`config.mk`:
```
export PLATFORM = asap7
export DESIGN_NAME = stg_mo_dseq
export DESIGN_NICKNAME = d
export VERILOG_FILES = /design/src/rtl/stg_mo_dseq.sv
export SDC_FILE = /design/constraint.sdc
export NUM_CORES = 1
export LEC_CHECK = 0
export ABC_AREA = 1
export BUFFER_PORTS_ARGS = -buffer_cell BUFx2_ASAP7_75t_R
export CORE_AREA = 3 3 28.4 23.5
export CORNER = WC
export CTS_CLUSTER_DIAMETER = 50
export CTS_CLUSTER_SIZE = 28
export DETAILED_ROUTE_END_ITERATION = 8
export DIE_AREA = 0 0 31.4 26.5
export GPL_TIMING_DRIVEN = 0
export PLACE_DENSITY_LB_ADDON = 0.15
export RECOVER_POWER = 50
export SETUP_SLACK_MARGIN = 15.0
export SYNTH_ARGS = -nofsm -noshare
export SYNTH_HDL_FRONTEND = slang
export SYNTH_SLANG_ARGS = --single-unit
```
`constraint.sdc`:
```
# times in ps, capacitances in fF
create_clock -name iw_clk -period 640 [get_ports iw_clk]
set_input_delay 64 -clock iw_clk [delete_from_list [all_inputs] [get_ports iw_clk]]
set_output_delay 64 -clock iw_clk [all_outputs]
set_load 3 [all_outputs]
```
`src/rtl/stg_mo_dseq.sv`:
```
// Data-memory beat sequencer: splits each 24/48-bit load or store into one or
// two 24-bit memory beats and reassembles 48-bit load results.
module stg_mo_dseq #(
  parameter int ADDR_W = 48,
  parameter int WORD_W = 24
) (
  input  logic                  iw_clk,
  input  logic                  iw_rst,
  input  logic                  iw_req,
  input  logic                  iw_we,
  input  logic                  iw_is48,
  input  logic [ADDR_W-1:0]     iw_addr,
  input  logic [2*WORD_W-1:0]   iw_wdata,
  output logic                  ow_stall,
  output logic [2*WORD_W-1:0]   or_rdata,
  output logic                  or_rvalid,
  output logic                  ow_mem_en,
  output logic                  ow_mem_we,
  output logic [ADDR_W-1:0]     ow_mem_addr,
  output logic [WORD_W-1:0]     ow_mem_wdata,
  input  logic [WORD_W-1:0]     iw_mem_rdata
);

  // Handshake: a request is taken on the rising edge when iw_req=1 and
  // ow_stall=0; while ow_stall=1 the upstream must hold its request.
  typedef enum logic [1:0] {
    S_IDLE = 2'd0,
    S_LO   = 2'd1,
    S_HI   = 2'd2,
    S_WAIT = 2'd3
  } state_t;

  state_t                state_q, state_d;
  logic                  we_q, we_d;
  logic                  is48_q, is48_d;
  logic [ADDR_W-1:0]     addr_q, addr_d;
  logic [2*WORD_W-1:0]   wdata_q, wdata_d;
  logic [WORD_W-1:0]     rlo_q, rlo_d;
  logic [2*WORD_W-1:0]   rdata_q, rdata_d;
  logic                  rvalid_q, rvalid_d;

  always_comb begin
    state_d      = state_q;
    we_d         = we_q;
    is48_d       = is48_q;
    addr_d       = addr_q;
    wdata_d      = wdata_q;
    rlo_d        = rlo_q;
    rdata_d      = rdata_q;
    rvalid_d     = 1'b0;
    ow_mem_en    = 1'b0;
    ow_mem_we    = 1'b0;
    ow_mem_addr  = '0;
    ow_mem_wdata = '0;

    case (state_q)
      S_IDLE: begin
        if (iw_req) begin
          we_d    = iw_we;
          is48_d  = iw_is48;
          addr_d  = iw_addr;
          wdata_d = iw_wdata;
          state_d = S_LO;
        end
      end
      S_LO: begin
        ow_mem_en    = 1'b1;
        ow_mem_we    = we_q;
        ow_mem_addr  = addr_q;
        ow_mem_wdata = wdata_q[WORD_W-1:0];
        if (is48_q)     state_d = S_HI;
        else if (!we_q) state_d = S_WAIT;
        else            state_d = S_IDLE;
      end
      S_HI: begin
        // Address wraps modulo 2^ADDR_W at the top of memory.
        ow_mem_en    = 1'b1;
        ow_mem_we    = we_q;
        ow_mem_addr  = addr_q + ADDR_W'(1);
        ow_mem_wdata = wdata_q[2*WORD_W-1:WORD_W];
        if (!we_q) rlo_d = iw_mem_rdata;
        state_d = we_q ? S_IDLE : S_WAIT;
      end
      S_WAIT: begin
        if (is48_q) rdata_d = {iw_mem_rdata, rlo_q};
        else        rdata_d = {{WORD_W{1'b0}}, iw_mem_rdata};
        rvalid_d = 1'b1;
        state_d  = S_IDLE;
      end
      default: state_d = S_IDLE;
    endcase
  end

  always_ff @(posedge iw_clk) begin
    if (iw_rst) begin
      state_q  <= S_IDLE;
      we_q     <= 1'b0;
      is48_q   <= 1'b0;
      addr_q   <= '0;
      wdata_q  <= '0;
      rlo_q    <= '0;
      rdata_q  <= '0;
      rvalid_q <= 1'b0;
    end else begin
      state_q  <= state_d;
      we_q     <= we_d;
      is48_q   <= is48_d;
      addr_q   <= addr_d;
      wdata_q  <= wdata_d;
      rlo_q    <= rlo_d;
      rdata_q  <= rdata_d;
      rvalid_q <= rvalid_d;
    end
  end

  assign ow_stall  = (state_q != S_IDLE);
  assign or_rdata  = rdata_q;
  assign or_rvalid = rvalid_q;

endmodule

```
==> impl_metrics.ini, run 1 <==
[logic_synthesis]
synth_area_leaders = DFFHQNx1, OA211x2, NAND2x1
ys_seq_elements = 173
synth_flop_cell = DFFHQNx1
syn_area_um2 = 153
synthCells = 1358
yosysMostFrequentCell = INVx1
avgSynthCellArea_um2 = 0.113
synth_top_area_cell = DFFHQNx1
yosysWarnings = 1
async_reset_ff_share_pct = 0
netlist_top_cells_count = INVx1, DFFHQNx1, BUFx2
seq_area_frac_synth_pct = 33.0
synth_cell_types = 30
synth_top_area_share_pct = 33.0
syn_nets = 1483

[sta]
finalSetupTns_ps = 0
whs_ps = 10.2
slew_headroom_pct = 64.2
finalCritPeriodShare_pct = 94.5
layout_min_cycle_time_ps = 605
max_freq_mhz = 1650
setup_viol = 0
worst_pin_slew_ps = 115
hold_viol = 0
finClkSkew_ps = 9.54
report.final.slew_viol_count = 0
rsz0062_at_grt = true

[drt]
route.m4.wl_um = 575
antenna_left = 0
dr_wl_m3_um = 1970
firstDrtPassIters = 4
finalWirelength_um = 4970
drc_errors = 0
viasPerCell = 6.52
drtIter0Drc = 282
m2_length_um = 2110
vias = 12200
post_drt_wl_per_cell_um = 2.65

[run_status]
status = finished, final reports clean

[worst_setup_path]
r2r-end = addr_q[36]
r2r-start = state_q[1]
path_cells = NOR2x1 -> NAND2x1 -> INVx1 -> NAND2x1 -> NOR3x1 -> NAND2x2 -> AND2x2 -> NOR2x1 -> BUFx2
crit_path_max_fanout = 4
startpoint = addr_q[33]
rrSetupSlack_ps = 194
crit_type = reg2out
required_ps = 576
crit_arrival_ps = 541
cp_slowest_cell = DFFHQNx1
start_kind = flop
r2r.worst_path.cells = 6
endpoint = ow_mem_addr[43]
max_stage_delay_ps = 116
endpoint_kind = primary output

[clocking]
htree_levels = 4
cts_tree = done
clk_pin_slew_ps = 22
cts-buffers-inserted = 17
cts_buffer_depth = 2
cts-root-buf = BUFx8
clock_sinks = 173
insertion_delay_ps = 120

[layout]
nets = 1799
syn_to_final_growth_pct = 23.7
drive_gt1_share_pct = 46.0
post-route-util_pct = 36.9
diodes = 0

[power]
leakage_nw = 2510
p_per_area_nw_per_um2 = 6180
ir_worst_vdd_uv = 2180

[global_routing]
grt_pass1_vias = 11100
grt_max_degree = 17
grt.total_usage_pct = 7.09
grt_overflow = 0
grt_pass1_wl_um = 7020

[die]
fp-row-count = 75
initial_utilization_pct = 29.8
dieArea_um2 = 832
core_area_um2 = 513
die_y_um = 26.5
io_pins = 249
die_x_um = 31.4

[place]
dp_hpwl_um = 4020
io_buffers = 248
gp_congestion = 0.560

[flow_run]
max_cap_viol_count = 0

[worst_hold_path]
min_path_type = in2reg
[critical path: cells and delay by family (launching register included)]
family	cells	cell delay (ps)
AND/OR/NAND/NOR	7	241
buffers and inverters	2	63
flip-flops	1	116
[timing repair]
action | CTS | global route
pin swaps | 0 | 5
setup buffers | 9 | 22
endpoints found under the hold margin | 16 | 2
gates resized for setup | 1 | 8
hold buffers | 16 | 2
endpoints found under the setup margin | 9 | 35
[sequential cells by signal, indices dropped and copies added (netlist names)]
name       flops
rlo_q         24
or_rvalid      1
wdata_q       48
addr_q        48
state_q        2
or_rdata      48
is48_q         1
we_q           1
[layout make-up]
type,count,area [um^2]
Fill cell,2725,324
Timing Repair Buffer,297,21.8
Buffer,208,16.7
Clock inverter,5,0.714
Clock buffer,27,8.16
Sequential cell,173,50.4
Tap cell,188,5.48
Inverter,236,10.4
Multi-Input combinational cell,741,75.6
[placed cells by master (no fill, tap or decap), drive strengths merged, types with 20 or more instances in the layout]
master  instances
AO21           74
NOR2          150
AO32           25
BUF           532
OA211         130
AO22           24
AND2           62
DFFHQN        173
INV           240
NAND2         171
AOI21          20
[power breakdown]
part,switching (W),total [W],internal (W)
Combinational,0.000248,0.000461,0.000211
Sequential,0.0000334,0.000374,0.000340
Clock,0.000116,0.000335,0.000219
[metrics by stage]
step           total power (W)  setup WS [ps]  instance area [um^2]  instances
2_1_floorplan         0.000730            216                   153       1358
3_3_place_gp          0.000836            138                   177       1794
3_5_place_dp          0.000838            137                   177       1794
4_1_cts                0.00118           14.1                   187       1851
5_1_grt                0.00121           9.58                   189       1875
6_report               0.00117           34.9                   189       1875
[kinds of logic (layout without fill, tap and decap cells)]
logic type	Yosys count	count (layout)	share of synthesized area, %
AND/OR/NAND/NOR	436	436	27.1
flip-flops	173	173	33.0
XOR/XNOR	1	1	0.105
buffers and inverters	444	773	17.7
AO/OA/AOI/OAI	304	304	22.1
[worst min-delay path by stage]
stage                     cells after the start    startpoint      endpoint
after floorplan                               2        iw_rst    state_q[1]
after global placement                        3  or_rdata[46]  or_rdata[46]
after detailed placement                      3  or_rdata[24]  or_rdata[24]
after CTS                                     3   iw_addr[39]    addr_q[39]
after global routing                          3    iw_addr[7]     addr_q[7]
final                                         3    iw_addr[7]     addr_q[7]
[layer usage]
layer | GRT usage, % | vias up | share of wire, %
M5 | 3.21 | 2 | 6.4
M6 | 0 | 0 | 0.060
M1 | - | 4834 | -
M4 | 4.46 | 184 | 12
M2 | 15.7 | 6572 | 42
M3 | 11.8 | 626 | 40
M7 | 0 | - | 0
(Power assumes the default switching activity.)
==> inputs of run 2 (changes only) <==
- CORE_AREA: 3 3 28.4 23.5 -> 1 1 26.4 21.5
- DIE_AREA: 0 0 31.4 26.5 -> 0 0 27.4 22.5
==> run 2 against run 1 <==
  * Worst hold slack worse by 1.8 ps
  * Clock skew down 1.1 ps
  * Clock power down 5%
  * Critical path type unchanged
==> impl_metrics.ini, run 2 (synthesized netlist as in run 1, its figures left out) <==
[die]
dieArea_um2 = 617
initial_utilization_pct = 29.8
die_x_um = 27.4
io_pins = 249
die_y_um = 22.5
core_area_um2 = 513
fp-row-count = 75

[layout]
post-route-util_pct = 36.8
final_cell_mix = BUFx2, INVx1, DFFHQNx1
diodes = 0
syn_to_final_growth_pct = 23.4
nets = 1796
final_common_cell = BUFx2
drive_gt1_share_pct = 46.1

[run_status]
status = finished, final reports clean

[drt]
finalWirelength_um = 4450
viasPerCell = 6.42
drtIter0Drc = 250
drc_errors = 0
post_drt_wl_per_cell_um = 2.38
antenna_left = 0
firstDrtPassIters = 4
vias = 12000

[clocking]
cts_tree = done
clk_pin_slew_ps = 20
clock_sinks = 173
cts-buffers-inserted = 17
cts_buffer_depth = 2
insertion_delay_ps = 118
htree_levels = 4
cts-root-buf = BUFx8

[worst_setup_path]
cp_slowest_cell = DFFHQNx1
cp_top_family = buffers and inverters
crit_path_max_fanout = 10
path_cells = BUFx6f -> NAND3x2 -> NOR3x1 -> INVx1 -> OA211x2 -> BUFx2 -> BUFx2
crit_arrival_ps = 540
start_kind = flop
crit_type = reg2out
crit_path_frequent_cell = BUFx2
max_stage_delay_ps = 95
critPathBufInv = 4
endpoint_kind = primary output
required_ps = 576

[sta]
finalCritPeriodShare_pct = 94.4
report.final.slew_viol_count = 0
max_freq_mhz = 1650
hold_viol = 0
layout_min_cycle_time_ps = 604
rsz0062_at_grt = true
worst_pin_slew_ps = 126
setup_viol = 0
slew_headroom_pct = 60.5
finalSetupTns_ps = 0
finClkSkew_ps = 8.46

[worst_hold_path]
min_path_type = in2reg

[power]
seq_power_share_pct = 32.6
leakage_nw = 2490
power.switching_w = 0.000388
comb_power_share_pct = 39.6
p_per_area_nw_per_um2 = 6080
ir_worst_vdd_uv = 2260
switching_share_pct = 33.8
clockPowerShare_pct = 27.8
p_int_w = 0.000758

[global_routing]
grt_pass1_wl_um = 6430
grt_overflow = 0
grt_pass1_vias = 10900
grt.total_usage_pct = 8.67
grt_max_degree = 17

[place]
gp_congestion = 0.558
dp_hpwl_um = 3480
io_buffers = 248

[flow_run]
max_cap_viol_count = 0
-- run 2: layer usage --
layer | vias to the layer above | global-route usage [%] | wire [um]
M2 | 6435 | 21.9 | 2100
M7 | - | 0 | 0
M6 | 0 | 0 | 0
M1 | 4827 | - | -
M3 | 579 | 15.0 | 1870
M4 | 169 | 3.16 | 319
M5 | 0 | 2.72 | 160
-- run 2: final cells by class --
type	count	area, um^2
Clock inverter	2	0.423
Inverter	236	10.4
Multi-Input combinational cell	741	75.9
Sequential cell	173	50.4
Tap cell	188	5.48
Clock buffer	30	8.05
Fill cell	2794	324
Buffer	208	16.6
Timing Repair Buffer	294	21.5
-- run 2: worst register-to-register path, stage delays in order (launching register included) --
cell	delay, ps
DFFHQNx1	99
AND3x1	48
BUFx2	50
BUFx2	68
BUFx2	71
OA211x2	58
BUFx2	26
-- run 2: power groups by stage --
stage	Combinational, W	Clock [W]	Sequential, W
CTS	0.000454	0.000325	0.000375
finish	0.000455	0.000319	0.000375
global route	0.000481	0.000333	0.000377
global placement	0.000449	0	0.000384
detailed placement	0.000450	0	0.000383
floorplan	0.000351	0	0.000379
-- run 2: worst paths after layout --
path	slack, ps	end	start	cells past startpoint
worst max-delay path	36	ow_mem_addr[9]	state_q[0]	7
worst min-delay path	8	addr_q[33]	iw_addr[33]	3
worst max register to register	200	addr_q[36]	state_q[1]	6
worst min register to register	120	or_rdata[26]	or_rdata[26]	3
-- run 2: metrics by stage --
stage	hold WS, ps	instances	setup slack, ps	instance area (um^2)	total power [W]
3_5_place_dp	114	1794	142	177	0.000833
5_1_grt	0.561	1872	9.68	189	0.00119
3_3_place_gp	113	1794	140	177	0.000833
6_report	8.40	1872	35.6	189	0.00115
4_1_cts	1.01	1843	17.5	186	0.00115
2_1_floorplan	84.5	1358	216	153	0.000730
-- run 2: what timing repair did --
item | CTS | global route
pin swaps | 0 | 17
setup endpoints to repair | 4 | 32
gates resized for setup | 1 | 12
hold endpoints to repair | 14 | 4
setup buffers | 3 | 25
hold buffers | 14 | 4
